==> src/rtl/wb_arbiter_pkg.sv <==
// wb_arbiter_pkg: shared register-file widths, zero-register constant and writeback entry record.
package wb_arbiter_pkg;
  localparam int WB_WIDTH      = 32;
  localparam int WB_ADDR_WIDTH = 5;
  localparam int ZERO_REG      = 0;
  typedef struct packed {
    logic                     valid;
    logic [WB_ADDR_WIDTH-1:0] rd;
    logic [WB_WIDTH-1:0]      data;
  } wb_entry_t;
endpackage

==> src/rtl/wb_fifo.sv <==
// wb_fifo: load-result FIFO whose entries can be squashed by destination register.
module wb_fifo #(
  parameter int WIDTH      = 32,
  parameter int ADDR_WIDTH = 5,
  parameter int DEPTH      = 4
) (
  input  logic                     clock,
  input  logic                     clear,
  input  logic                     i_push,
  input  logic [ADDR_WIDTH-1:0]    i_push_rd,
  input  logic [WIDTH-1:0]         i_push_data,
  input  logic                     i_pop,
  input  logic                     i_sq_en,
  input  logic [ADDR_WIDTH-1:0]    i_sq_rd,
  input  logic [ADDR_WIDTH-1:0]    i_query_addr,
  output logic                     o_head_valid,
  output logic [ADDR_WIDTH-1:0]    o_head_rd,
  output logic [WIDTH-1:0]         o_head_data,
  output logic [$clog2(DEPTH):0]   o_count,
  output logic                     o_query_match
);
  localparam int PW = $clog2(DEPTH);
  localparam int CW = PW + 1;
  logic [DEPTH-1:0]      r_valid;
  logic [ADDR_WIDTH-1:0] r_rd   [DEPTH];
  logic [WIDTH-1:0]      r_data [DEPTH];
  logic [PW-1:0]         r_wptr, r_rptr;
  logic [CW-1:0]         r_count;
  logic [DEPTH-1:0]      w_match;
  // Squash first, then pop/push: a same-cycle push is newer and keeps its valid bit.
  always_ff @(posedge clock or negedge clear) begin
    if (!clear) begin
      r_valid <= '0;
      r_wptr  <= '0;
      r_rptr  <= '0;
      r_count <= '0;
    end else begin
      for (int i = 0; i < DEPTH; i++)
        if (i_sq_en && r_rd[i] == i_sq_rd) r_valid[i] <= 1'b0;
      if (i_pop) begin
        r_valid[r_rptr] <= 1'b0;
        r_rptr          <= r_rptr + 1'b1;
      end
      if (i_push) begin
        r_valid[r_wptr] <= 1'b1;
        r_wptr          <= r_wptr + 1'b1;
      end
      r_count <= r_count + CW'(i_push) - CW'(i_pop);
    end
  end
  always_ff @(posedge clock) begin
    if (i_push) begin
      r_rd[r_wptr]   <= i_push_rd;
      r_data[r_wptr] <= i_push_data;
    end
  end
  always_comb begin
    w_match = '0;
    for (int i = 0; i < DEPTH; i++) w_match[i] = r_valid[i] && r_rd[i] == i_query_addr;
  end
  assign o_head_valid  = r_valid[r_rptr];
  assign o_head_rd     = r_rd[r_rptr];
  assign o_head_data   = r_data[r_rptr];
  assign o_count       = r_count;
  assign o_query_match = |w_match;
endmodule

==> src/rtl/wb_arbiter.sv <==
// wb_arbiter: merges ALU and load writebacks into one registered register-file write port.
module wb_arbiter
  import wb_arbiter_pkg::*;
#(
  parameter int WIDTH      = WB_WIDTH,
  parameter int ADDR_WIDTH = WB_ADDR_WIDTH,
  parameter int DEPTH      = 4
) (
  input  logic                   clock,
  input  logic                   clear,
  input  logic                   alu_valid,
  input  logic [ADDR_WIDTH-1:0]  alu_rd,
  input  logic [WIDTH-1:0]       alu_data,
  input  logic                   mem_valid,
  output logic                   mem_ready,
  input  logic [ADDR_WIDTH-1:0]  mem_rd,
  input  logic [WIDTH-1:0]       mem_data,
  input  logic [ADDR_WIDTH-1:0]  query_addr,
  output logic                   query_hit,
  output logic                   regWriteEnable,
  output logic [ADDR_WIDTH-1:0]  addrD,
  output logic [WIDTH-1:0]       dataD,
  output logic [$clog2(DEPTH):0] fifo_count
);
  localparam int CW = $clog2(DEPTH) + 1;
  localparam logic [ADDR_WIDTH-1:0] ZR = ADDR_WIDTH'(ZERO_REG);
  logic                  w_alu_issue, w_push, w_pop, w_fifo_issue, w_we;
  logic                  w_head_valid, w_fifo_hit;
  logic [ADDR_WIDTH-1:0] w_head_rd, w_addr;
  logic [WIDTH-1:0]      w_head_data, w_data;
  logic [CW-1:0]         w_count;
  logic                  r_we;
  logic [ADDR_WIDTH-1:0] r_addr;
  logic [WIDTH-1:0]      r_data;
  assign mem_ready    = (w_count < CW'(DEPTH)) && clear;
  assign w_push       = mem_valid && mem_ready && mem_rd != ZR;
  assign w_alu_issue  = alu_valid && alu_rd != ZR;
  assign w_pop        = !w_alu_issue && w_count != '0;
  assign w_fifo_issue = w_pop && w_head_valid;
  wb_fifo #(.WIDTH(WIDTH), .ADDR_WIDTH(ADDR_WIDTH), .DEPTH(DEPTH)) u_fifo (
    .clock        (clock),
    .clear        (clear),
    .i_push       (w_push),
    .i_push_rd    (mem_rd),
    .i_push_data  (mem_data),
    .i_pop        (w_pop),
    .i_sq_en      (w_alu_issue),
    .i_sq_rd      (alu_rd),
    .i_query_addr (query_addr),
    .o_head_valid (w_head_valid),
    .o_head_rd    (w_head_rd),
    .o_head_data  (w_head_data),
    .o_count      (w_count),
    .o_query_match(w_fifo_hit)
  );
  always_comb begin
    w_we   = w_alu_issue || w_fifo_issue;
    w_addr = w_alu_issue ? alu_rd : w_fifo_issue ? w_head_rd : '0;
    w_data = w_alu_issue ? alu_data : w_fifo_issue ? w_head_data : '0;
  end
  always_ff @(posedge clock or negedge clear) begin
    if (!clear) begin
      r_we   <= 1'b0;
      r_addr <= '0;
      r_data <= '0;
    end else begin
      r_we   <= w_we;
      r_addr <= w_addr;
      r_data <= w_data;
    end
  end
  assign query_hit = query_addr != ZR && (w_fifo_hit || (r_we && r_addr == query_addr) ||
                     (mem_valid && mem_ready && mem_rd == query_addr));
  assign regWriteEnable = r_we;
  assign addrD          = r_addr;
  assign dataD          = r_data;
  assign fifo_count     = w_count;
endmodule

==> config.mk <==
export PLATFORM = asap7
export DESIGN_NAME = wb_arbiter
export DESIGN_NICKNAME = d
export VERILOG_FILES = /design/src/rtl/wb_arbiter_pkg.sv /design/src/rtl/wb_fifo.sv /design/src/rtl/wb_arbiter.sv
export SDC_FILE = /design/constraint.sdc
export NUM_CORES = 1
export LEC_CHECK = 0
export BUFFER_PORTS_ARGS = -buffer_cell BUFx2_ASAP7_75t_R
export CORE_ASPECT_RATIO = 0.6
export CORE_UTILIZATION = 32
export CORNER = BC
export CTS_BUF_LIST = BUFx8_ASAP7_75t_R
export CTS_CLUSTER_DIAMETER = 20
export CTS_CLUSTER_SIZE = 40
export DETAILED_ROUTE_END_ITERATION = 10
export PLACE_DENSITY = 0.57
export SLEW_MARGIN = 20
export SYNTH_ARGS = -nofsm -noshare
export SYNTH_HDL_FRONTEND = slang
export SYNTH_HIERARCHICAL = 1
export SYNTH_MINIMUM_KEEP_SIZE = 0
export SYNTH_SLANG_ARGS = --single-unit
==> constraint.sdc <==
# times in ps, capacitances in fF
create_clock -name clock -period 360 [get_ports clock]
set_input_delay 18 -clock clock [delete_from_list [all_inputs] [get_ports clock]]
set_output_delay 18 -clock clock [all_outputs]
set_load 10 [all_outputs]
==> reports/metrics.yaml, run 1 <==
outcome:
  status: "finished, final reports clean"
timing:
  holdWs_ps: 3.73
  setup_violations: 0
  finalMaxSlewViolations: 0
  finalClockSkew_ps: 3.86
  relSlewSlack_pct: 21.7
  timing.final.hold_violations: 0
  tightest_slew_ps: 251
  finalCritPeriodShare_pct: 83.9
  grt_setup_unrepaired: "no"
  period_needed_ps: 302
  max_freq_ghz: 3.31
  tns_ps: 0
placed_design:
  portBuffers: 125
  place_area_um2: 147
  hpwlAfterDp_um: 2010
  place.gp.congestion: 0.547
power:
  p_sw_share_pct: 37.1
  seqPwrFrac_pct: 39.3
  power.internal_mw: 2.92
  pwr-share-comb_pct: 48.5
  power_density_mw_per_mm2: 28300
  fin_total_pwr_mw: 4.65
  p_switching_mw: 1.73
  total_leakage_power_nw: 92.8
  clkPwrFrac_pct: 12.2
  vdd_drop_max_uv: 9240
cells_and_area:
  fin_nets: 1385
  area_delta_synth_final_pct: 18.4
  drive_above_1_share_pct: 45.5
  stdcell_area_um2: 164
  post-route-util_pct: 38.5
  diodes: 0
synthesis:
  yosys.area.top_type: "DFFHQNx1"
  synth_commonest_cells: "148 x DFFHQNx1, 131 x AO21x1, 112 x NOR2x1, 86 x INVx1, 59 x AO21x2"
  syn_area_um2: 139
  ys_seq_area_share_pct: 44.5
  async_flop_share_pct: 24.9
  synthFlopType: "DFFHQNx1"
  synth_area_per_cell_um2: 0.140
  synth_cell_types: 38
  synthCells: 993
  ys_seq_elements: 197
  ys_warn_count: 33
  synth_top_area_share_pct: 31.1
  ys_top_cells_by_area: "DFFHQNx1 31%, DFFASRHQNx1 13%, AO21x1 8.3%, NOR2x1 7.1%, AO21x2 4.3%"
  yosysMostFrequentCell: "DFFHQNx1"
global_routing:
  grt_pass1_wl_um: 4930
  grt.total_usage_pct: 7.56
  grt_overflow: 0
  grt_max_degree: 109
  grt_pass1_vias: 9093
floorplanning:
  core-area_um2: 428
  start_util_pct: 32.5
  die_area_um2: 524
  fp.dieH_um: 18.1
  die_x_um: 28.9
  pin_count: 126
  row_count: 59
detailed_routing:
  drt-pass1-iter-count: 4
  viasPerCell: 6.72
  drc: 0
  wl_per_cell_um: 2.22
  ant_nets: 0
  via_count: 9823
  wl_um: 3240
  drt_iter0_drc: 196
cts:
  cts_tree: "done"
  htreeDepth: 4
  ctsRootBufferMaster: "BUFx8"
  ctsResizeCount: 0
  clk_pin_slew_ps: 16
  worstSkewPairLatency_ps: 51
  clock_sinks: 197
  cts_buffers: 17
  post-cts-setup-buffer-count: 0
  clock_path_buffers: 2
min_path:
  hold_depth: 4
  hold_class: "input pin to flop"
run:
  drv_cap: 0
worst_setup_path:
  crit_required_ps: 408
  crit_path_start_kind: "flop"
  worstPathArrival_ps: 351
  critPathMaxFanout: 108
  crit_type: "flop to flop"
  endpoint_kind: "flop"
  r2r_cells: 5
## final cells by class
cell class              instances  area (um^2)
clock inverters                15         1.52
multi-input cells             632         64.5
inverters                      89         3.95
repair buffers                315         23.3
tie cells                      49         2.14
flip-flops and latches        197         61.7
well taps                     148         4.32
clock buffers                  17         2.97
fillers                      2162          263
## layout by cell type, fill, tap and decap left out, drive strengths merged
cell and n:
INV 103, AND2 41, AND5 2, TIEHI 49, OR4 3, NOR2 113
AO21 190, AO222 1, AND3 6, OAI22 1, AOI21 2, XOR2 26
AO32 38, CKINVDC 1, DFFASRHQN 49, XNOR2 24, OA211 39, AO221 1
FA 1, OA21 5, DFFHQN 148, NAND2 45, OR5 3, AND4 7
OR2 38, OAI21 38, OA222 1, BUF 332, OR3 6, AOI22 1
## kinds of logic (layout without fill, tap and decap cells)
family	Yosys count	in the layout	share of synthesized area, %
xor gates and xnor gates	50	50	5.77
buffers and inverters	162	436	9.06
AOI/OAI and AO/OA	317	317	23.5
adders and majority gates	1	1	0.147
DFF	197	197	44.5
other	2	49	0.0630
and+or+nand+nor	264	264	17.0
## final timing paths
| path | startpoint | end | slack [ps] |
|---|---|---|---|
| worst max-delay path | u_fifo/r_rptr[0]$_DFFE_PN0P_ | dataD[22]$_DFF_PN0_ | 58 |
| worst min-delay path | alu_data[25] | dataD[25]$_DFF_PN0_ | 4 |
| worst max register to register | u_fifo/r_rptr[0]$_DFFE_PN0P_ | dataD[22]$_DFF_PN0_ | 58 |
| worst min register to register | u_fifo/r_data[1][18]$_DFFE_PP_ | u_fifo/r_data[1][18]$_DFFE_PP_ | 45 |
| max in group asynchronous | clear | dataD[1]$_DFF_PN0_ | 312 |
| min in group asynchronous | clear | dataD[28]$_DFF_PN0_ | 9 |
## routing by layer
metal	vias up	wire [um]	GRT usage, %
M7	-	0	0
M6	0	0	0
M5	0	94	1.71
M4	101	256	2.42
M3	464	1360	13.3
M2	5378	1530	19.8
M1	3880	-	-
## per-stage QoR
step / setup slack, ps / std cells
6_report: 57.8 / 1462
5_1_grt: 74.1 / 1462
4_1_cts: 95.2 / 1460
3_5_place_dp: 102 / 1254
3_3_place_gp: 105 / 1254
2_1_floorplan: 104 / 1040
## state kept, by name (all words and copies together) (netlist names)
name	flops
u_fifo/r_valid	4
addrD	5
u_fifo/r_wptr	2
u_fifo/o_count	3
u_fifo/r_data	128
regWriteEnable	1
u_fifo/r_rd	20
dataD	32
u_fifo/r_rptr	2
## power groups by stage
stage / Combinational (mW) / Sequential, mW / Clock, mW
3_3_place_gp: 2.16 / 1.86 / 0
6_report: 2.26 / 1.83 / 0.567
2_1_floorplan: 2.00 / 1.81 / 0
5_1_grt: 2.35 / 1.85 / 0.600
3_5_place_dp: 2.17 / 1.86 / 0
4_1_cts: 2.25 / 1.83 / 0.574
## critical path, stage by stage (launching register included)
cell and delay (ps):
DFFASRHQNx1 72, BUFx6f 35, OA211x2 61, AO21x1 17, AO32x2 24, BUFx2 14
## repair_timing
item / in CTS / in global routing
setup endpoints to repair: 0 / 0
hold buffers: 174 / 2
endpoints found under the hold margin: 185 / 2
(Power assumes the default switching activity.)
==> run 2, diff against run 1 <==
- clock period: 360 -> 310 ps (I/O delays scaled with it)
==> run 2 against run 1 <==
Die area stayed put. Routed wire length is 2.5% higher. Sequential share of layout area is 0.48 points lower. Fmax is 11% higher. Via count is 2.5% higher. Critical path depth is 3 higher.
==> reports/metrics.yaml, run 2 (synthesized netlist as in run 1, its figures left out) <==
cts:
  cts_buffers: 17
  cts_tree: "done"
  htreeDepth: 4
  post-cts-setup-buffer-count: 0
  ctsResizeCount: 0
  clock_sinks: 197
  clock_path_buffers: 2
  clk_pin_slew_ps: 16
  worstSkewPairLatency_ps: 50
  ctsRootBufferMaster: "BUFx8"
global_routing:
  grt.total_usage_pct: 7.73
  grt_pass1_wl_um: 5050
  grt_max_degree: 72
  grt_pass1_vias: 9385
  grt_overflow: 0
power:
  power_density_mw_per_mm2: 32800
  fin_total_pwr_mw: 5.46
  vdd_drop_max_uv: 8070
  total_leakage_power_nw: 94.6
detailed_routing:
  drt_iter0_drc: 164
  via_count: 10070
  ant_nets: 0
  wl_um: 3320
  drc: 0
  viasPerCell: 6.79
  drt-pass1-iter-count: 4
  wl_per_cell_um: 2.24
timing:
  finalClockSkew_ps: 4.46
  grt_setup_unrepaired: "no"
  finalMaxSlewViolations: 0
  period_needed_ps: 272
  finalCritPeriodShare_pct: 87.6
  relSlewSlack_pct: 45.3
  setup_violations: 0
  tns_ps: 0
  max_freq_ghz: 3.68
  tightest_slew_ps: 175
  timing.final.hold_violations: 0
floorplanning:
  fp.dieH_um: 18.1
  die_x_um: 28.9
  core-area_um2: 428
  start_util_pct: 32.5
  pin_count: 126
  die_area_um2: 524
  row_count: 59
worst_setup_path:
  critPathSlowestCell: "DFFASRHQNx1"
  crit_path_start_kind: "flop"
  worstPathArrival_ps: 319
  crit_type: "flop to flop"
  critPathMaxStageDelay_ps: 45
  critPathMostFrequentCell: "INVx1"
  endpoint_kind: "flop"
  crit_required_ps: 357
  crit_chain: "INVx1 > INVx1 > AND2x2 > AND3x1 > AND3x2 > BUFx6f > NOR2x1 > AO21x2"
  critPathMaxFanout: 71
cells_and_area:
  fin_nets: 1406
  drive_above_1_share_pct: 46.4
  largest_register_ff_count: 128
  area_delta_synth_final_pct: 20.0
  top_register: "u_fifo/r_data"
  diodes: 0
  layout_commonest_cell: "BUFx2"
  final_cell_mix: "314 x BUFx2, 148 x DFFHQNx1, 131 x AO21x1"
placed_design:
  portBuffers: 125
  hpwlAfterDp_um: 2090
  place.gp.congestion: 0.542
min_path:
  hold_class: "input pin to async pin"
outcome:
  status: "finished, final reports clean"
run:
  drv_cap: 0
run 2: cell count changes in the layout (fill, tap and decap cells not counted), sizes merged:
cell	before	now
BUF	332	355
INV	103	101
run 2: worst paths after layout:
| path | from | to | slack [ps] | cells after the start |
|---|---|---|---|---|
| max | u_fifo/o_count[2]$_DFF_PN0_ | u_fifo/r_data[1][0]$_DFFE_PP_ | 38 | 8 |
| min | clear | dataD[25]$_DFF_PN0_ | 3 | 3 |
| max reg2reg | u_fifo/o_count[2]$_DFF_PN0_ | u_fifo/r_data[1][0]$_DFFE_PP_ | 38 | 8 |
| min reg2reg | u_fifo/r_data[1][27]$_DFFE_PP_ | u_fifo/r_data[1][27]$_DFFE_PP_ | 44 | 2 |
| max in group asynchronous | clear | dataD[4]$_DFF_PN0_ | 256 | 3 |
| min in group clock | mem_data[9] | u_fifo/r_data[3][9]$_DFFE_PP_ | 4 | 4 |
run 2: area by class of cell:
| class | instances | area, um^2 |
|---|---|---|
| clock buffer | 19 | 3.32 |
| multi-input combinational | 632 | 64.5 |
| tie | 49 | 2.14 |
| clock inverter | 13 | 1.43 |
| inverter | 89 | 3.95 |
| tap | 148 | 4.32 |
| fill | 2093 | 261 |
| sequential | 197 | 61.7 |
| timing repair buffer | 336 | 25.2 |
run 2: where the power goes:
part | internal [mW] | leakage, nW | total, mW | switching, mW
Sequential | 1.75 | 28.2 | 2.13 | 0.376
Clock | 0.305 | 3.82 | 0.686 | 0.380
Combinational | 1.37 | 62.5 | 2.65 | 1.27
run 2: repair_timing:
action,CTS,global route
hold buffers,189,0
setup endpoints to repair,0,0
endpoints found under the hold margin,199,0
run 2: worst max-delay path: cells and delay by family, from the launching register on:
kind	cells	cell delay [ps]
AND/OR/NAND/NOR	4	100
buffers and inverters	3	47
flip-flops	1	45
AO/OA/AOI/OAI	1	22
run 2: per-layer routing:
layer	vias up	GRT usage (%)	wire, um
M5	0	1.75	89
M4	109	2.27	264
M1	3922	-	-
M6	0	0	0
M7	-	0	0
M2	5520	19.8	1530
M3	519	14.1	1440
run 2: metrics by stage:
step	cell area, um^2	hold slack (ps)	worst slack (ps)	util, %	instances
6_report	167	2.75	38.5	39.0	1483
5_1_grt	167	0.672	31.8	39.0	1483
4_1_cts	167	0.0709	46.5	39.0	1483
3_5_place_dp	148	29.4	64.9	34.6	1262
3_3_place_gp	148	29.2	68.3	34.6	1262
2_1_floorplan	141	-1.40	53.8	-	1040
==> run 3, diff against run 2 <==
- BUFFER_PORTS_ARGS: -buffer_cell BUFx2_ASAP7_75t_R -> not set
- DONT_BUFFER_PORTS: not set -> 1
- PLACE_DENSITY: 0.57 -> 0.54
==> run 3 against run 2 <==
Design area is 0.22% higher. Die area stayed put. Final cell count about the same. Routed wire length up 0.84%. Worst hold slack lost 0.68 ps. Clock skew up 0.47 ps. Sequential power is essentially flat. Sequential share of layout area decreased by 0.081 points. Non-clock buffer count shrank 1. Flip-flop and latch count did not move. Fmax rose by 4.2%. Critical path depth is the same.
==> reports/metrics.yaml, run 3 (synthesized netlist as in run 1, its figures left out) <==
power:
  p_switching_mw: 2.02
  pwr-share-comb_pct: 48.7
  total_leakage_power_nw: 94.9
  clkPwrFrac_pct: 12.7
  fin_total_pwr_mw: 5.51
  power_density_mw_per_mm2: 33000
  power.internal_mw: 3.49
  seqPwrFrac_pct: 38.6
  p_sw_share_pct: 36.7
  vdd_drop_max_uv: 8170
cts:
  cts_tree: "done"
  clock_path_buffers: 2
  clk_pin_slew_ps: 17
  clock_sinks: 197
  worstSkewPairLatency_ps: 52
  ctsRootBufferMaster: "BUFx8"
  htreeDepth: 4
  cts_buffers: 17
detailed_routing:
  wl_m3_um: 1500
  wl_per_cell_um: 2.26
  viasPerCell: 6.77
  dr_wl_m4_um: 244
  via_count: 10037
  routedLengthm2_um: 1520
  ant_nets: 0
  drt_iter0_drc: 243
  drc: 0
  drt-pass1-iter-count: 4
  wl_um: 3350
cells_and_area:
  fin_nets: 1405
  final_cell_mix: "306 x BUFx2, 148 x DFFHQNx1, 131 x AO21x1"
  post-route-util_pct: 39.1
  drive_above_1_share_pct: 46.4
  area_delta_synth_final_pct: 20.2
  largest_register_ff_count: 128
  stdcell_area_um2: 167
  stdcell_count: 1482
  diodes: 0
  layout_commonest_cell: "BUFx2"
  top_register: "u_fifo/r_data"
  fillCellCount: 2155
min_path:
  hold_depth: 4
  holdPathEnd: "u_fifo/r_data[2][29]$_DFFE_PP_"
  hold_class: "input pin to flop"
  hold_start: "mem_data[29]"
placed_design:
  placed_cells: 1144
  place.gp.congestion: 0.532
  place_area_um2: 140
  portBuffers: 0
  hpwlAfterDp_um: 2060
  place_ws_ps: 51.0
timing:
  setup_violations: 0
  finalCritPeriodShare_pct: 84.1
  relSlewSlack_pct: 39.9
  timing.final.hold_violations: 0
  grt_setup_unrepaired: "no"
  max_freq_ghz: 3.84
  tns_ps: 0
  finalClockSkew_ps: 4.93
  holdWs_ps: 2.07
  tightest_slew_ps: 192
  period_needed_ps: 261
  setup_slack_ps: 49.4
  finalMaxSlewViolations: 0
worst_setup_path:
  endpoint_kind: "flop"
  critPathMaxStageDelay_ps: 48
  critPathSlowestCell: "OR3x1"
  critPathTopFamily: "simple AND/OR/NAND/NOR gates"
  critPathMostFrequentCell: "INVx1"
  critPathMaxFanout: 21
  crit_path_start_kind: "flop"
  crit_required_ps: 357
  r2r_end: "u_fifo/r_data[3][17]$_DFFE_PP_"
  worstPathArrival_ps: 308
  r2r_cells: 8
  r2r-start: "u_fifo/o_count[2]$_DFF_PN0_"
  crit_chain: "INVx1 > INVx1 > AND2x2 > AND3x1 > INVx2 > OR3x1 > BUFx3 > AO21x2"
  path_buf_inv: 4
  r2r_slack_ps: 49
  crit_type: "flop to flop"
floorplanning:
  die_area_um2: 524
  core-area_um2: 428
  fp.dieH_um: 18.1
  pin_count: 126
  die_x_um: 28.9
  row_count: 59
  start_util_pct: 32.5
global_routing:
  grt-busiest-layer: "M2"
  use_m3_pct: 14.3
  use_m4_pct: 2.39
  grt_max_degree: 62
  grt_overflow: 0
  grt_pass1_vias: 9069
  grt_pass1_wl_um: 5000
  use_m2_pct: 19.6
  grt.total_usage_pct: 7.71
run:
  drv_cap: 0
outcome:
  status: "finished, final reports clean"
[run 3: changes by cell type in the layout (fill, tap and decap cells not counted)]
cell	previous run	this run
BUFx3	15	22
CKINVDCx6p67	1	2
INVx5	5	4
INVx4	3	2
BUFx2	314	306
BUFx8	19	20
[run 3: timing repair]
action                                 CTS  global route
endpoints found under the hold margin  239            37
resized for setup                        0             0
hold buffers                           236            70
setup buffers                            0             0
[run 3: worst max-delay path by stage]
stage	startpoint	endpoint	cells after the start
after global placement	u_fifo/o_count[2]$_DFF_PN0_	u_fifo/r_data[3][17]$_DFFE_PP_	8
after detailed placement	u_fifo/o_count[2]$_DFF_PN0_	u_fifo/r_data[3][17]$_DFFE_PP_	8
after floorplan	u_fifo/o_count[2]$_DFF_PN0_	u_fifo/r_data[3][23]$_DFFE_PP_	10
after CTS	u_fifo/r_rd[2][3]$_DFFE_PP_	query_hit	6
final	u_fifo/o_count[2]$_DFF_PN0_	u_fifo/r_data[3][17]$_DFFE_PP_	8
after global routing	u_fifo/o_count[2]$_DFF_PN0_	u_fifo/r_data[3][17]$_DFFE_PP_	8
[run 3: final cells by class]
class,count,area (um^2),area share [%]
sequential,197,61.7,37.0
inverter,89,3.95,2.37
multi-input combinational,632,64.5,38.6
tap,148,4.32,2.58
timing repair buffer,335,25.3,15.1
clock inverter,12,1.59,0.952
tie,49,2.14,1.28
clock buffer,20,3.50,2.10
[run 3: power groups by stage]
| stage | Sequential (mW) | Combinational [mW] | Clock (mW) |
|---|---|---|---|
| floorplan | 2.10 | 2.32 | 0 |
| global placement | 2.16 | 2.41 | 0 |
| detailed placement | 2.16 | 2.43 | 0 |
| CTS | 2.13 | 2.66 | 0.709 |
| global route | 2.16 | 2.81 | 0.735 |
| finish | 2.13 | 2.68 | 0.698 |
[run 3: per-layer routing]
metal / part of all wire (%) / up-vias
M1: - / 3920
M2: 45 / 5524
M3: 45 / 488
M4: 7.3 / 105
M5: 2.6 / 0
M6: 0 / 0
M7: 0 / -
[run 3: worst register-to-register path: stages, from the launching register on]
cell         delay [ps]
DFFASRHQNx1          46
INVx1                11
INVx1                 9
AND2x2               16
AND3x1               39
INVx2                14
OR3x1                48
BUFx3                42
AO21x2               30
